$ cat src/rtl/z16_pkg.sv
// Shared Z16 encoder definitions: opcodes, error codes, FSM states, tuple type.
// Latency: n/a (types, constants and pure helper functions only).
// Backpressure: n/a.
package z16_pkg;

    // Opcode map. 0x0-0x8 are three-register ALU forms.
    localparam logic [3:0] OP_LI  = 4'h9;   // load immediate, 8-bit imm
    localparam logic [3:0] OP_LD  = 4'hA;   // load, 4-bit offset
    localparam logic [3:0] OP_ST  = 4'hB;   // store, 4-bit offset in rd slot
    localparam logic [3:0] OP_BR0 = 4'hC;   // branch, 4-bit offset
    localparam logic [3:0] OP_BR1 = 4'hD;   // branch, 4-bit offset
    localparam logic [3:0] OP_BR2 = 4'hE;   // compare-branch, 8-bit offset, 2-bit regs
    localparam logic [3:0] OP_BR3 = 4'hF;   // compare-branch, 8-bit offset, 2-bit regs

    localparam logic [1:0] ERR_NONE      = 2'd0;
    localparam logic [1:0] ERR_IMM_RANGE = 2'd1;
    localparam logic [1:0] ERR_REG_RANGE = 2'd2;

    typedef enum logic [1:0] {
        ST_IDLE  = 2'd0,
        ST_RUN   = 2'd1,
        ST_DRAIN = 2'd2,
        ST_DONE  = 2'd3
    } state_t;

    typedef struct packed {
        logic [3:0]  opcode;
        logic [3:0]  rd;
        logic [3:0]  rs1;
        logic [3:0]  rs2;
        logic [15:0] imm;
    } tuple_t;

    // True when imm equals the sign extension of its low 8 bits.
    function automatic logic imm_fits8(input logic [15:0] imm);
        return imm[15:7] == {9{imm[7]}};
    endfunction

    // True when imm equals the sign extension of its low 4 bits.
    function automatic logic imm_fits4(input logic [15:0] imm);
        return imm[15:3] == {13{imm[3]}};
    endfunction

endpackage

$ cat src/rtl/z16_instr_encoder_if.sv
// Z16 encoder bus: program control, field-tuple handshake, memory write port, status.
// Latency: n/a (wires only).
// Backpressure: o_ready on tuples, i_mem_ready on memory writes.
// Ports: slave = encoder view, master = driver/memory/monitor view.
interface z16_instr_encoder_if;
    logic        i_start;
    logic [15:0] i_base_addr;
    logic        i_valid;
    logic        o_ready;
    logic        i_last;
    logic [3:0]  i_opcode;
    logic [3:0]  i_rd;
    logic [3:0]  i_rs1;
    logic [3:0]  i_rs2;
    logic [15:0] i_imm;
    logic        o_mem_wen;
    logic [15:0] o_mem_addr;
    logic [15:0] o_mem_wdata;
    logic        i_mem_ready;
    logic        o_err;
    logic [1:0]  o_err_code;
    logic        o_busy;
    logic        o_done;
    logic [15:0] o_count;

    modport slave (
        input  i_start, i_base_addr, i_valid, i_last,
        input  i_opcode, i_rd, i_rs1, i_rs2, i_imm, i_mem_ready,
        output o_ready, o_mem_wen, o_mem_addr, o_mem_wdata,
        output o_err, o_err_code, o_busy, o_done, o_count
    );

    modport master (
        output i_start, i_base_addr, i_valid, i_last,
        output i_opcode, i_rd, i_rs1, i_rs2, i_imm, i_mem_ready,
        input  o_ready, o_mem_wen, o_mem_addr, o_mem_wdata,
        input  o_err, o_err_code, o_busy, o_done, o_count
    );
endinterface

$ cat src/rtl/z16_instr_pack.sv
// Packs one field tuple into a 16-bit Z16 instruction word and range-checks it.
// Latency: combinational.
// Backpressure: none.
// Ports: tuple in (opcode/rd/rs1/rs2/imm); word out; err_code out (ERR_NONE when legal).
module z16_instr_pack
    import z16_pkg::*;
(
    input  tuple_t      tuple,
    output logic [15:0] word,
    output logic [1:0]  err_code
);

    always_comb begin
        word     = {tuple.rs2, tuple.rs1, tuple.rd, tuple.opcode};
        err_code = ERR_NONE;
        case (tuple.opcode)
            OP_LI: begin
                word = {tuple.imm[7:0], tuple.rd, tuple.opcode};
                if (!imm_fits8(tuple.imm)) err_code = ERR_IMM_RANGE;
            end
            OP_LD, OP_BR0, OP_BR1: begin
                word = {tuple.imm[3:0], tuple.rs1, tuple.rd, tuple.opcode};
                if (!imm_fits4(tuple.imm)) err_code = ERR_IMM_RANGE;
            end
            OP_ST: begin
                word = {tuple.rs2, tuple.rs1, tuple.imm[3:0], tuple.opcode};
                if (!imm_fits4(tuple.imm)) err_code = ERR_IMM_RANGE;
            end
            OP_BR2, OP_BR3: begin
                // Only two bits per register fit; immediate error wins over register error.
                word = {tuple.imm[7:0], tuple.rs2[1:0], tuple.rs1[1:0], tuple.opcode};
                if (!imm_fits8(tuple.imm))
                    err_code = ERR_IMM_RANGE;
                else if ((tuple.rs1 > 4'd3) || (tuple.rs2 > 4'd3))
                    err_code = ERR_REG_RANGE;
            end
            default: ;
        endcase
    end

endmodule

$ cat src/rtl/z16_instr_encoder.sv
// Streams field tuples into packed Z16 words written to consecutive memory addresses.
// Latency: tuple accept -> o_mem_wen one cycle later (one-entry output stage).
// Backpressure: o_ready drops while the staged word waits on i_mem_ready; words never dropped.
// Ports: i_clk, i_rst_n (async active-low), bus (z16_instr_encoder_if.slave).
module z16_instr_encoder
    import z16_pkg::*;
(
    input  logic                  i_clk,
    input  logic                  i_rst_n,
    z16_instr_encoder_if.slave    bus
);

    state_t      state;
    logic        stage_vld;
    logic [15:0] addr_q;
    logic [15:0] wdata_q;
    logic [15:0] count_q;
    logic        err_q;
    logic [1:0]  err_code_q;
    logic        busy_q;
    logic        done_q;

    tuple_t      tuple;
    logic [15:0] pack_word;
    logic [1:0]  pack_err;
    logic        accept;
    logic        write_done;

    assign tuple = '{opcode: bus.i_opcode, rd: bus.i_rd, rs1: bus.i_rs1,
                     rs2: bus.i_rs2, imm: bus.i_imm};

    z16_instr_pack u_pack (
        .tuple    (tuple),
        .word     (pack_word),
        .err_code (pack_err)
    );

    // A new tuple may enter when the stage is empty or is being emptied this cycle.
    assign bus.o_ready = (state == ST_RUN) && (!stage_vld || bus.i_mem_ready);
    assign accept      = bus.i_valid && bus.o_ready;
    assign write_done  = stage_vld && bus.i_mem_ready;

    assign bus.o_mem_wen   = stage_vld;
    assign bus.o_mem_addr  = addr_q;
    assign bus.o_mem_wdata = wdata_q;
    assign bus.o_count     = count_q;
    assign bus.o_err       = err_q;
    assign bus.o_err_code  = err_code_q;
    assign bus.o_busy      = busy_q;
    assign bus.o_done      = done_q;

    always_ff @(posedge i_clk or negedge i_rst_n) begin
        if (!i_rst_n) begin
            state      <= ST_IDLE;
            stage_vld  <= 1'b0;
            addr_q     <= '0;
            wdata_q    <= '0;
            count_q    <= '0;
            err_q      <= 1'b0;
            err_code_q <= ERR_NONE;
            busy_q     <= 1'b0;
            done_q     <= 1'b0;
        end else begin
            err_q <= 1'b0;

            // addr_q always points at the staged word, or the next free slot.
            if (write_done) begin
                addr_q <= addr_q + 16'd1;
                if (count_q != 16'hFFFF) count_q <= count_q + 16'd1;
            end

            if (accept) begin
                if (pack_err != ERR_NONE) begin
                    err_q      <= 1'b1;
                    err_code_q <= pack_err;
                    stage_vld  <= 1'b0;
                end else begin
                    stage_vld <= 1'b1;
                    wdata_q   <= pack_word;
                end
            end else if (write_done) begin
                stage_vld <= 1'b0;
            end

            case (state)
                ST_IDLE: begin
                    if (bus.i_start) begin
                        state   <= ST_RUN;
                        busy_q  <= 1'b1;
                        addr_q  <= bus.i_base_addr;
                        count_q <= '0;
                    end
                end
                ST_RUN: begin
                    // A rejected final tuple still ends the program.
                    if (accept && bus.i_last) state <= ST_DRAIN;
                end
                ST_DRAIN: begin
                    if (!stage_vld || bus.i_mem_ready) begin
                        state  <= ST_DONE;
                        busy_q <= 1'b0;
                        done_q <= 1'b1;
                    end
                end
                default: begin
                    state  <= ST_IDLE;
                    done_q <= 1'b0;
                end
            endcase
        end
    end

endmodule

$ cat src/flat_wrapper.sv
// flat-port wrapper written by rule: the top's interface ports become plain ports
module z16_instr_encoder_flat import z16_pkg::*;
  (i_clk, i_rst_n, bus_i_start, bus_i_base_addr, bus_i_valid, bus_i_last, bus_i_opcode, bus_i_rd, bus_i_rs1, bus_i_rs2, bus_i_imm, bus_i_mem_ready, bus_o_ready, bus_o_mem_wen, bus_o_mem_addr, bus_o_mem_wdata, bus_o_err, bus_o_err_code, bus_o_busy, bus_o_done, bus_o_count);
  z16_instr_encoder_if bus_i ();
  input  logic i_clk;
  input  logic i_rst_n;
  input wire logic [$bits(bus_i.i_start)-1:0] bus_i_start;
  input wire logic [$bits(bus_i.i_base_addr)-1:0] bus_i_base_addr;
  input wire logic [$bits(bus_i.i_valid)-1:0] bus_i_valid;
  input wire logic [$bits(bus_i.i_last)-1:0] bus_i_last;
  input wire logic [$bits(bus_i.i_opcode)-1:0] bus_i_opcode;
  input wire logic [$bits(bus_i.i_rd)-1:0] bus_i_rd;
  input wire logic [$bits(bus_i.i_rs1)-1:0] bus_i_rs1;
  input wire logic [$bits(bus_i.i_rs2)-1:0] bus_i_rs2;
  input wire logic [$bits(bus_i.i_imm)-1:0] bus_i_imm;
  input wire logic [$bits(bus_i.i_mem_ready)-1:0] bus_i_mem_ready;
  output wire logic [$bits(bus_i.o_ready)-1:0] bus_o_ready;
  output wire logic [$bits(bus_i.o_mem_wen)-1:0] bus_o_mem_wen;
  output wire logic [$bits(bus_i.o_mem_addr)-1:0] bus_o_mem_addr;
  output wire logic [$bits(bus_i.o_mem_wdata)-1:0] bus_o_mem_wdata;
  output wire logic [$bits(bus_i.o_err)-1:0] bus_o_err;
  output wire logic [$bits(bus_i.o_err_code)-1:0] bus_o_err_code;
  output wire logic [$bits(bus_i.o_busy)-1:0] bus_o_busy;
  output wire logic [$bits(bus_i.o_done)-1:0] bus_o_done;
  output wire logic [$bits(bus_i.o_count)-1:0] bus_o_count;
  assign bus_i.i_start = bus_i_start;
  assign bus_i.i_base_addr = bus_i_base_addr;
  assign bus_i.i_valid = bus_i_valid;
  assign bus_i.i_last = bus_i_last;
  assign bus_i.i_opcode = bus_i_opcode;
  assign bus_i.i_rd = bus_i_rd;
  assign bus_i.i_rs1 = bus_i_rs1;
  assign bus_i.i_rs2 = bus_i_rs2;
  assign bus_i.i_imm = bus_i_imm;
  assign bus_i.i_mem_ready = bus_i_mem_ready;
  assign bus_o_ready = bus_i.o_ready;
  assign bus_o_mem_wen = bus_i.o_mem_wen;
  assign bus_o_mem_addr = bus_i.o_mem_addr;
  assign bus_o_mem_wdata = bus_i.o_mem_wdata;
  assign bus_o_err = bus_i.o_err;
  assign bus_o_err_code = bus_i.o_err_code;
  assign bus_o_busy = bus_i.o_busy;
  assign bus_o_done = bus_i.o_done;
  assign bus_o_count = bus_i.o_count;
  z16_instr_encoder u_core (.i_clk(i_clk), .i_rst_n(i_rst_n), .bus(bus_i));
endmodule
$ cat config.mk
export PLATFORM = asap7
export DESIGN_NAME = z16_instr_encoder_flat
export DESIGN_NICKNAME = d
export VERILOG_FILES = /design/src/rtl/z16_pkg.sv /design/src/rtl/z16_instr_encoder_if.sv /design/src/rtl/z16_instr_pack.sv /design/src/rtl/z16_instr_encoder.sv /design/src/flat_wrapper.sv
export SDC_FILE = /design/constraint.sdc
export NUM_CORES = 1
export LEC_CHECK = 0
export BUFFER_PORTS_ARGS = -buffer_cell BUFx2_ASAP7_75t_R
export CAP_MARGIN = 20
export CORE_AREA = 1 1 10.5 10.7
export CORNER = WC
export DETAILED_ROUTE_END_ITERATION = 8
export DIE_AREA = 0 0 11.5 11.7
export GPL_TIMING_DRIVEN = 0
export PLACE_DENSITY = 0.88
export SYNTH_ARGS = -nofsm -noshare
export SYNTH_HDL_FRONTEND = slang
export SYNTH_SLANG_ARGS = --single-unit
export TNS_END_PERCENT = 30
$ cat constraint.sdc
# times in ps, capacitances in fF
create_clock -name i_clk -period 1010 [get_ports i_clk]
set_input_delay 202 -clock i_clk [delete_from_list [all_inputs] [get_ports i_clk]]
set_output_delay 202 -clock i_clk [all_outputs]
set_load 5 [all_outputs]
==> results.txt, run 1 <==
Mapped Area - 47.6 µm²
Detail Route M3 WL - 501 µm
# setup viols final - 0
Post-CTS Setup Repair Bufs - 0
Cts repair resizes - 0
Combinational share of power - 53.5%
Fin crit period - 571 ps
Sinks on the clock net - 56
CP Buf/Inv Count - 2
Sequential share of power - 36.9%
Synth Instances - 356
Highest metal used - M5
IO Count - 109
Layout Skew - 11.6 ps
Num CTS Buffers - 5
Data required, critical path - 808 ps
Yosys reg bits - 56
DR DRC count - 0
Die Ht - 11.7 µm
Die W - 11.5 µm
Largest net degree at the start of global routing - 30
P_sw - 0.103 mW
CTS tree - built
Delay-heaviest family, CP - simple AND/OR/NAND/NOR gates
Warnings from Yosys - 1
Fin crit share - 56.5%
Startpoint Class - input port
Htree depth - 2
Worst r2r path cells - 6
Final core occ - 68.1%
Via count - 3819
Antenna diode count - 0
R2R setup slack - 485 ps
Pwr dens - 3910 nW/µm²
TritonRoute pass-1 iters - 4
Setup TNS - 0 ps
Core area - 89.3 µm²
Fmax - 1.75 GHz
Crit path capture type - output port
Commonest non-fill, non-tap cell in the layout - BUFx2
Peak supply drop - 1.39 mV
Cts hold-fix bufs - 0
Syn Area/Cell - 0.134 µm²
Number of DRC markers in iteration 0 - 133
FP Rows - 35
Worst Hold Class - reg2reg
Slew headroom - 55.8%
Most frequent CP cell - BUFx2
Critical Path AT - 369 ps
Slew Limit Fails - 0
Placed Instances - 589
Critical path class - in2out
Slowest-stage cell, CP - BUFx2
RSZ-0062 raised after global routing - false
Async SR Flop Fraction - 100%
Slew @ Worst Pin - 142 ps
Final Total Pwr - 0.238 mW
Post-synthesis cell type count - 28
WL M2 - 346 µm
Total global-route track usage - 9.36%
Net Sw Frac - 43.5%
Layout fillers - 496
Delay of the slowest cell on the worst path - 47 ps
Clock share of power - 9.7%
Final cell count without fillers - 596
Leakage - 603 nW
WHS Path Cells - 1
Final GP Congestion - 0.540
Layout net count - 580
Commonest non-fill, non-tap cells in the layout - BUFx2, INVx1, DFFASRHQNx1, TIEHIx1, AO21x1
Share of cells above drive strength 1 - 36.3%
Post-Route WL - 1020 µm
Vias in the first global route - 3679
Dpl hpwl - 838 µm
Die area - 135 µm²
Initial core utilization - 53.3%
Final setup margin - 439 ps
Setup WS pre-CTS - 380 ps
Crit-path max FO - 5
Int Pwr - 0.134 mW
Routed wl M4 - 130 µm
Reg clk slew, reported paths - 67 ps
Clk Latency, worst-skew pair - 88 ps
Status - finished clean
CP cell instances - BUFx2 -> OR2x2 -> AND3x1 -> BUFx2
Routed length per instance - 1.71 µm
P&R area growth vs syn - 27.8%
Sequential area share after synthesis - 44.6%
Max-cap viol count - 0
First-pass GRT wire length - 1680 µm
Clock buffer depth - 2
Remaining global-route overflow - 0
Levels on crit path - 4
Clock root cell - BUFx2
Top FF cell, synth - DFFASRHQNx1
Via density - 6.41
Final ANT Viol Nets - 0
IO buf count - 107
Hold Vio Cnt, Final - 0
==> power by group through the flow <==
stage | Combinational, mW | Sequential [mW] | Clock (mW)
final | 0.127 | 0.0877 | 0.0229
after global routing | 0.133 | 0.0890 | 0.0245
after CTS | 0.128 | 0.0875 | 0.0231
after detailed placement | 0.127 | 0.0889 | 0
after global placement | 0.126 | 0.0881 | 0
after floorplan | 0.0967 | 0.0862 | 0
==> cell type report <==
cell class	instances	area (µm²)	share of cell area (%)
buffer	16	1.18	1.94
clock buffer	7	0.642	1.05
inverter	64	2.80	4.60
multi-input combinational	219	22.3	36.7
sequential	56	21.2	34.9
tap	70	2.04	3.36
tie	56	2.45	4.03
timing repair buffer	108	8.14	13.4
==> kinds of logic after synthesis <==
| kind of cell | Yosys count | synth area share, % |
|---|---|---|
| simple gates | 126 | 24.6 |
| buf+inv | 80 | 8.36 |
| compound gates | 79 | 17.5 |
| flops | 56 | 44.6 |
| xor+xnor | 14 | 4.81 |
| other cells | 1 | 0.0919 |
==> registers in the layout (all words and copies together), names as in the netlist <==
| register | count |
|---|---|
| u_core.state | 2 |
| u_core.bus.o_mem_addr | 16 |
| u_core.bus.o_mem_wdata | 16 |
| u_core.bus.o_mem_wen | 1 |
| u_core.bus.o_err_code | 2 |
| u_core.bus.o_busy | 1 |
| u_core.bus.o_count | 16 |
| u_core.bus.o_err | 1 |
| u_core.bus.o_done | 1 |
==> path summary, 6_finish.rpt <==
| kind | startpoint | to |
|---|---|---|
| setup / recovery | bus_i_mem_ready | bus_o_ready |
| hold / removal | u_core.bus.o_err_code[1]$_DFFE_PN0P_ | u_core.bus.o_err_code[1]$_DFFE_PN0P_ |
| setup reg to reg | u_core.bus.o_count[1]$_DFF_PN0_ | u_core.bus.o_count[13]$_DFF_PN0_ |
| hold reg to reg | u_core.bus.o_err_code[1]$_DFFE_PN0P_ | u_core.bus.o_err_code[1]$_DFFE_PN0P_ |
| max in group asynchronous | i_rst_n | u_core.bus.o_err_code[0]$_DFFE_PN0P_ |
| min in group asynchronous | i_rst_n | u_core.bus.o_count[13]$_DFF_PN0_ |
==> synth_stat cells (2+ instances only) <==
master,instances,area share [%]
INVx1,64,5.9
OR2x2,7,1.3
AO21x1,31,5.7
XNOR2x2,9,3.0
OR4x1,12,2.6
NOR2x1,4,0.74
OR3x1,18,3.3
OA211x2,3,0.74
DFFASRHQNx1,56,45
AO222x2,4,1.5
BUFx2,15,2.3
NAND2x1,28,5.1
XOR2x2,2,0.67
OAI21x1,14,3.4
AND4x1,5,1.1
AND3x1,27,5.0
XNOR2x1,3,1.1
AND2x2,16,2.9
NOR3x1,3,1.0
OR5x1,5,1.2
AO32x1,5,1.2
OA21x2,19,4.1
==> through the flow <==
| step | hold WS (ps) | instance area [µm²] |
|---|---|---|
| 2_1_floorplan | 79.4 | 50.0 |
| 3_3_place_gp | 82.7 | 59.8 |
| 5_1_grt | 84.2 | 60.8 |
| 6_report | 81.8 | 60.8 |
| 3_5_place_dp | 83.3 | 60.2 |
| 4_1_cts | 81.2 | 60.8 |
==> metal layers <==
| layer | track usage [%] | vias up |
|---|---|---|
| M1 | - | 1468 |
| M2 | 19.8 | 2036 |
| M3 | 19.3 | 267 |
| M4 | 4.26 | 48 |
| M5 | 2.60 | 0 |
| M6 | 0 | 0 |
| M7 | 0 | - |
(Power assumes the default switching activity.)
==> run 2, diff against run 1 <==
- CORE_AREA: 1 1 10.5 10.7 -> 1 1 10.6 10.8
- DIE_AREA: 0 0 11.5 11.7 -> 0 0 11.6 11.8
- PLACE_DENSITY: 0.88 -> 0.87
- clock period: 1010 -> 531 ps (I/O delays scaled with it)
==> run 2 against run 1 <==
Critical path depth up 2. Combinational power grew 94%. Utilization shrank 1.7 points. Die area grew 1.7%. Cell count grew 1.7%. Final area grew 1.5%. Worst hold slack worse by 68 ps. Critical endpoint is now u_core.bus.o_mem_addr[14]$_DFF_PN0_. Largest cell class unchanged. Highest routed layer unchanged.
==> results.txt, run 2 (synthesis results as in run 1) <==
Via density - 6.38 (-0.39%)
CP startpoint - u_core.bus.o_mem_addr[3]$_DFF_PN0_
DR DRC count - 0 (unchanged)
Most frequent CP cell - OR5x1
FP Rows - 36 (+2.9%)
Number of DRC markers in iteration 0 - 53 (-60%)
Die W - 11.6 µm (+0.87%)
TritonRoute pass-1 iters - 3 (-1)
Layout net count - 587 (+1.2%)
Remaining global-route overflow - 0 (unchanged)
Final Instance Area - 61.7 µm² (+1.5%)
Fin crit share - 97.3%
Setup WS pre-CTS - -3.88 ps (-384 ps)
CTS tree - built
Crit path capture type - register
Reg clk slew, reported paths - 75 ps (+8 ps)
Clk Latency, worst-skew pair - 87 ps (about the same)
CP cell instances - OR2x2 -> OR5x1 -> OR5x1 -> OR3x1 -> XNOR2x1 -> AO21x1
Fmax - 1.93 GHz
Slew @ Worst Pin - 101 ps (-40.3 ps)
Final setup margin - 14.2 ps (-425 ps)
P&R area growth vs syn - 29.7%
Slew Limit Fails - 0 (unchanged)
IO Count - 109 (unchanged)
Worst r2r path cells - 6 (unchanged)
Die area - 137 µm² (+1.7%)
Share of cells above drive strength 1 - 37.3% (+0.95 points)
Crit path capture - u_core.bus.o_mem_addr[14]$_DFF_PN0_
First-pass GRT wire length - 1640 µm (-2.0%)
Final ANT Viol Nets - 0 (unchanged)
R2R setup slack - 14 ps (-471 ps)
Dpl hpwl - 820 µm (-2.1%)
Via count - 3868 (+1.3%)
Vias in the first global route - 3686 (+0.19%)
Total global-route track usage - 9.06% (-0.30 points)
Placed Instances - 592 (+0.51%)
Final cell count without fillers - 606 (+1.7%)
Die Ht - 11.8 µm (+0.85%)
Crit-path max FO - 6 (+1)
Final GP Congestion - 0.554 (+2.5%)
DP Area - 60.6 µm² (+0.63%)
Hold Vio Cnt, Final - 0 (unchanged)
Fin crit period - 517 ps
Delay of the slowest cell on the worst path - 124 ps (+77 ps)
R2R Path End - u_core.bus.o_mem_addr[14]$_DFF_PN0_
Antenna diode count - 0 (unchanged)
Largest net degree at the start of global routing - 29 (-3.3%)
Critical path class - reg2reg
# setup viols final - 0 (unchanged)
Leakage - 618 nW (+2.4%)
Initial core utilization - 51.2% (-2.1 points)
Status - finished clean
Post-Route WL - 1010 µm (-1.4%)
Critical Path AT - 578 ps (+209 ps)
Worst Hold Class - in2async
Slowest-stage cell, CP - DFFASRHQNx1
Htree depth - 2 (unchanged)
Worst R2R Start - u_core.bus.o_mem_addr[3]$_DFF_PN0_
RSZ-0062 raised after global routing - false
IO buf count - 107 (unchanged)
Cts repair resizes - 0 (unchanged)
Core area - 92.9 µm² (+4.0%)
Slew headroom - 68.4% (+13 points)
Final Total Pwr - 0.457 mW (+92%)
Commonest non-fill, non-tap cells in the layout - BUFx2, INVx1, DFFASRHQNx1, TIEHIx1, AO21x1
Commonest non-fill, non-tap cell in the layout - BUFx2
Clock buffer depth - 2 (unchanged)
Sinks on the clock net - 56 (unchanged)
Max-cap viol count - 0 (unchanged)
Routed length per instance - 1.66 µm (-3.0%)
Layout Skew - 9.62 ps (-1.96 ps)
Clock root cell - BUFx2
Startpoint Class - register
Pwr dens - 7410 nW/µm² (+90%)
Peak supply drop - 3.05 mV (+120%)
Num CTS Buffers - 5 (unchanged)
Data required, critical path - 592 ps (-216 ps)
run 2: through the flow:
stage | util, % | hold slack (ps) | TNS (ps)
after global placement | 64.5 | 82.6 | -2.42
after floorplan | - | 78.0 | 0
final | 66.4 | 14.3 | 0
after detailed placement | 65.2 | 82.8 | -25.0
after CTS | 66.0 | 13.5 | 0
after global routing | 66.4 | 5.80 | 0
run 2: worst min-delay path by stage:
stage          depth (start not counted)                                 start                                    to  slack, ps
2_1_floorplan                          0                               i_rst_n         u_core.bus.o_busy$_DFFE_PN0P_         78
3_3_place_gp                           1  u_core.bus.o_err_code[1]$_DFFE_PN0P_  u_core.bus.o_err_code[1]$_DFFE_PN0P_         83
3_5_place_dp                           1  u_core.bus.o_err_code[1]$_DFFE_PN0P_  u_core.bus.o_err_code[1]$_DFFE_PN0P_         83
4_1_cts                                2                               i_rst_n       u_core.bus.o_count[2]$_DFF_PN0_         13
5_1_grt                                2                               i_rst_n       u_core.bus.o_count[2]$_DFF_PN0_          6
6_report                               2                               i_rst_n       u_core.bus.o_count[2]$_DFF_PN0_         14
run 2: what timing repair did:
| item | in CTS | in global routing |
|---|---|---|
| endpoints found under the setup margin | 0 | 3 |
| setup buffers | 0 | 5 |
| hold buffers | 1 | 0 |
| hold endpoints to repair | 1 | 0 |
run 2: cell type report:
class / instances / area, µm²
Buffer: 16 / 1.18
Clock buffer: 7 / 0.642
Clock inverter: 1 / 0.0729
Fill cell: 522 / 31.2
Inverter: 64 / 2.80
Multi-Input combinational cell: 219 / 22.3
Sequential cell: 56 / 21.2
Tap cell: 72 / 2.10
Tie cell: 56 / 2.45
Timing Repair Buffer: 115 / 8.89
run 2: worst max-delay path: cells and delay by family, from the launching register on:
family,cells,cell delay (ps)
flip-flops,1,124
AO/OA/AOI/OAI,1,32
AND/OR/NAND/NOR,4,312
XOR/XNOR,1,21
run 2: where the power goes:
group / switching (mW) / internal, mW / total (mW)
Clock: 0.0292 / 0.0160 / 0.0452
Sequential: 0.0303 / 0.135 / 0.165
Combinational: 0.138 / 0.108 / 0.247
Total: 0.198 / 0.259 / 0.457
run 2: routing by layer:
metal	wire length, µm	global-route usage (%)
M5	36	2.11
M3	503	19.4
M6	0	0
M7	0	0
M4	113	3.98
M2	355	18.8
==> run 3, diff against run 2 <==
- ABC_AREA: not set -> 1
- CORE_AREA: 1 1 10.6 10.8 -> 1 1 11.3 11.5
- DIE_AREA: 0 0 11.6 11.8 -> 0 0 12.3 12.5
- PLACE_DENSITY: 0.87 -> 0.88
==> run 3 against run 2 <==
Clock skew rose by 0.11 ps. Sequential share of layout area fell by 4.3 points. Critical path depth fell by 1. Synthesized cell count rose by 25%. Final area rose by 14%. Largest cell class unchanged.
==> results.txt, run 3 <==
Remaining global-route overflow - 0 (unchanged)
Htree depth - 2 (unchanged)
Hold slack - 14.8 ps (+0.536 ps)
Dpl hpwl - 992 µm (+21%)
Data required, critical path - 425 ps (-167 ps)
Critical Path AT - 355 ps (-223 ps)
Commonest non-fill, non-tap cell in the layout - BUFx2
TritonRoute pass-1 iters - 4 (+1)
Synth area leaders - DFFASRHQNx1, OAI21x1, NOR2x1
DP Area - 69.9 µm² (+15%)
CTS tree - built
IO buf count - 108 (+0.93%)
Post-synthesis cell type count - 30 (+7.1%)
Layout Skew - 9.73 ps (+0.109 ps)
Post-synth top area share - 37.2% (-7.4 points)
Hold Vio Cnt, Final - 0 (unchanged)
Fin crit share - 86.9% (-10 points)
Num CTS Buffers - 5 (unchanged)
Clock root cell - BUFx2
P&R area growth vs syn - 23.7%
Most common cell in the synthesized netlist - INVx1
Fin crit period - 461 ps (-55.3 ps)
Final ANT Viol Nets - 0 (unchanged)
Core area - 105 µm² (+13%)
DR DRC count - 0 (unchanged)
Final setup margin - 69.5 ps (+55.3 ps)
Number of DRC markers in iteration 0 - 29 (-45%)
First-pass GRT wire length - 1910 µm (+16%)
Warnings from Yosys - 1 (unchanged)
M2 usage - 18.6% (-0.22 points)
Routed wl M4 - 153 µm (+35%)
Peak supply drop - 3.95 mV (+30%)
Slew headroom - 57.3% (-11 points)
GRT M3 Usage - 21.2% (+1.8 points)
Total global-route track usage - 9.51% (+0.45 points)
Synth Instances - 444 (+25%)
Cts hold-fix bufs - 0 (-1)
Worst Hold Class - in2async
Share of cells above drive strength 1 - 30.7% (-6.5 points)
Die area - 154 µm² (+12%)
WL M2 - 351 µm (-1.1%)
Initial core utilization - 54.2% (+3.0 points)
Syn Area/Cell - 0.128 µm² (-3.9%)
Leakage - 702 nW (+14%)
Die W - 12.3 µm (+6.0%)
Sequential area share after synthesis - 37.2% (-7.4 points)
Slew Limit Fails - 0 (unchanged)
Startpoint Class - register
Clock share of power - 9.6% (-0.3 points)
Async SR Flop Fraction - 100% (unchanged)
Sinks on the clock net - 56 (unchanged)
Routed length per instance - 1.68 µm (+1.1%)
Via count - 4336 (+12%)
Antenna diode count - 0 (unchanged)
Final Instance Area - 70.6 µm² (+14%)
M4 Use GR - 3.53% (-0.45 points)
Commonest non-fill, non-tap cells in the layout - BUFx2, INVx1, NOR2x1, DFFASRHQNx1, TIEHIx1
Critical path class - reg2out
Final GP Congestion - 0.546 (-1.4%)
Slew @ Worst Pin - 136 ps (+35.2 ps)
Crit-path max FO - 4 (-2)
CP startpoint - u_core.bus.o_mem_wen$_DFFE_PN0P_
RSZ-0062 raised after global routing - false
P_sw - 0.232 mW (+17%)
Clock buffer depth - 2 (unchanged)
Net Sw Frac - 47.7% (+4.5 points)
Detail Route M3 WL - 615 µm (+22%)
R2R setup slack - 81 ps (+67 ps)
IO Count - 109 (unchanged)
Die Ht - 12.5 µm (+5.9%)
Sequential share of power - 31.3% (-4.8 points)
Cts repair resizes - 0 (unchanged)
Yosys reg bits - 56 (unchanged)
# setup viols final - 0 (unchanged)
Synth area leader - DFFASRHQNx1
Combinational share of power - 59.1% (+5.1 points)
Reg clk slew, reported paths - 73 ps (-2 ps)
Top cells by count, synth - INVx1, NOR2x1, DFFASRHQNx1
Clk Latency, worst-skew pair - 90 ps (+3 ps)
Int Pwr - 0.253 mW (-2.2%)
Gr busiest metal - M3
Setup TNS - 0 ps (unchanged)
Worst R2R Start - u_core.bus.o_count[1]$_DFF_PN0_
Crit path capture type - output port
Post-Route WL - 1160 µm (+15%)
Worst r2r path cells - 7 (+1)
Crit path capture - bus_o_ready
Fmax - 2.17 GHz (+12%)
Pwr dens - 6880 nW/µm² (-7.2%)
Max-cap viol count - 0 (unchanged)
Via density - 6.27 (-1.7%)
Layout net count - 669 (+14%)
Largest net degree at the start of global routing - 31 (+6.9%)
Mapped Area - 57.0 µm² (+20%)
FP Rows - 38 (+5.6%)
Post-CTS Setup Repair Bufs - 0 (unchanged)
R2R Path End - u_core.bus.o_count[5]$_DFF_PN0_
Setup WS pre-CTS - 38.8 ps (+42.7 ps)
Vias in the first global route - 4228 (+15%)
Status - finished clean
Layout fillers - 569 (+9.0%)
Top FF cell, synth - DFFASRHQNx1
==> run 3: cell count changes after synthesis, sizes merged, moves of 5 or more <==
cell,before,now
XOR2,2,18
OR5,5,0
OA21,19,5
BUF,16,11
OR4,12,0
NAND3,1,6
OR2,7,2
AOI21,1,34
XNOR2,12,0
INV,64,87
OR3,18,5
OAI21,14,46
NOR2,4,60
==> run 3: cells by family (layout without fill, tap and decap cells) <==
logic type                count (synthesis)  in the layout  share of synthesized area (%)
and+or+nand+nor                         152            152                           25.8
AOI/OAI and AO/OA                       119            119                           22.9
buffers and inverters                    98            214                           8.92
DFF                                      56             56                           37.2
xor gates and xnor gates                 18             18                           5.06
other                                     1             56                         0.0767
==> run 3: worst min path at each step <==
stage	end	slack [ps]
after floorplan	u_core.bus.o_busy$_DFFE_PN0P_	78
after global placement	u_core.bus.o_busy$_DFFE_PN0P_	83
after detailed placement	u_core.bus.o_busy$_DFFE_PN0P_	84
after CTS	u_core.bus.o_count[11]$_DFF_PN0_	15
after global routing	u_core.bus.o_count[9]$_DFF_PN0_	10
final	u_core.bus.o_count[10]$_DFF_PN0_	15
==> run 3: final cells by class <==
type	count	area (µm²)	area share, %
plain buffers	11	1.04	1.47
clock buffers	7	0.714	1.01
inverters	87	4.05	5.74
multi-input cells	289	30.7	43.5
flip-flops and latches	56	21.2	30.1
well taps	76	2.22	3.14
tie cells	56	2.45	3.47
repair buffers	109	8.21	11.6
==> run 3: routing by layer <==
metal / vias to the layer above / share of wire (%)
M1: 1694 / -
M2: 2287 / 30
M3: 308 / 53
M4: 47 / 13
M5: 0 / 3.6
M6: 0 / 0
M7: - / 0
==> run 3: critical path, cell delays in order, from the launching register on <==
cell         delay (ps)
DFFASRHQNx1         124
INVx5                28
NAND2x2              34
INVx3                19
NOR2x2               18
BUFx2                43
==> run 3: stage by stage <==
step	utilization [%]	cells	power, mW
floorplan	-	499	0.376
global placement	66.1	683	0.438
detailed placement	66.4	684	0.443
CTS	67.0	691	0.488
global route	67.0	691	0.504
finish	67.0	691	0.485
==> run 3: power groups by stage <==
| stage | clock network (mW) | logic [mW] | registers (mW) |
|---|---|---|---|
| 2_1_floorplan | 0 | 0.224 | 0.152 |
| 4_1_cts | 0.0473 | 0.289 | 0.152 |
| 3_3_place_gp | 0 | 0.283 | 0.154 |
| 6_report | 0.0467 | 0.287 | 0.152 |
| 5_1_grt | 0.0495 | 0.300 | 0.154 |
| 3_5_place_dp | 0 | 0.288 | 0.155 |
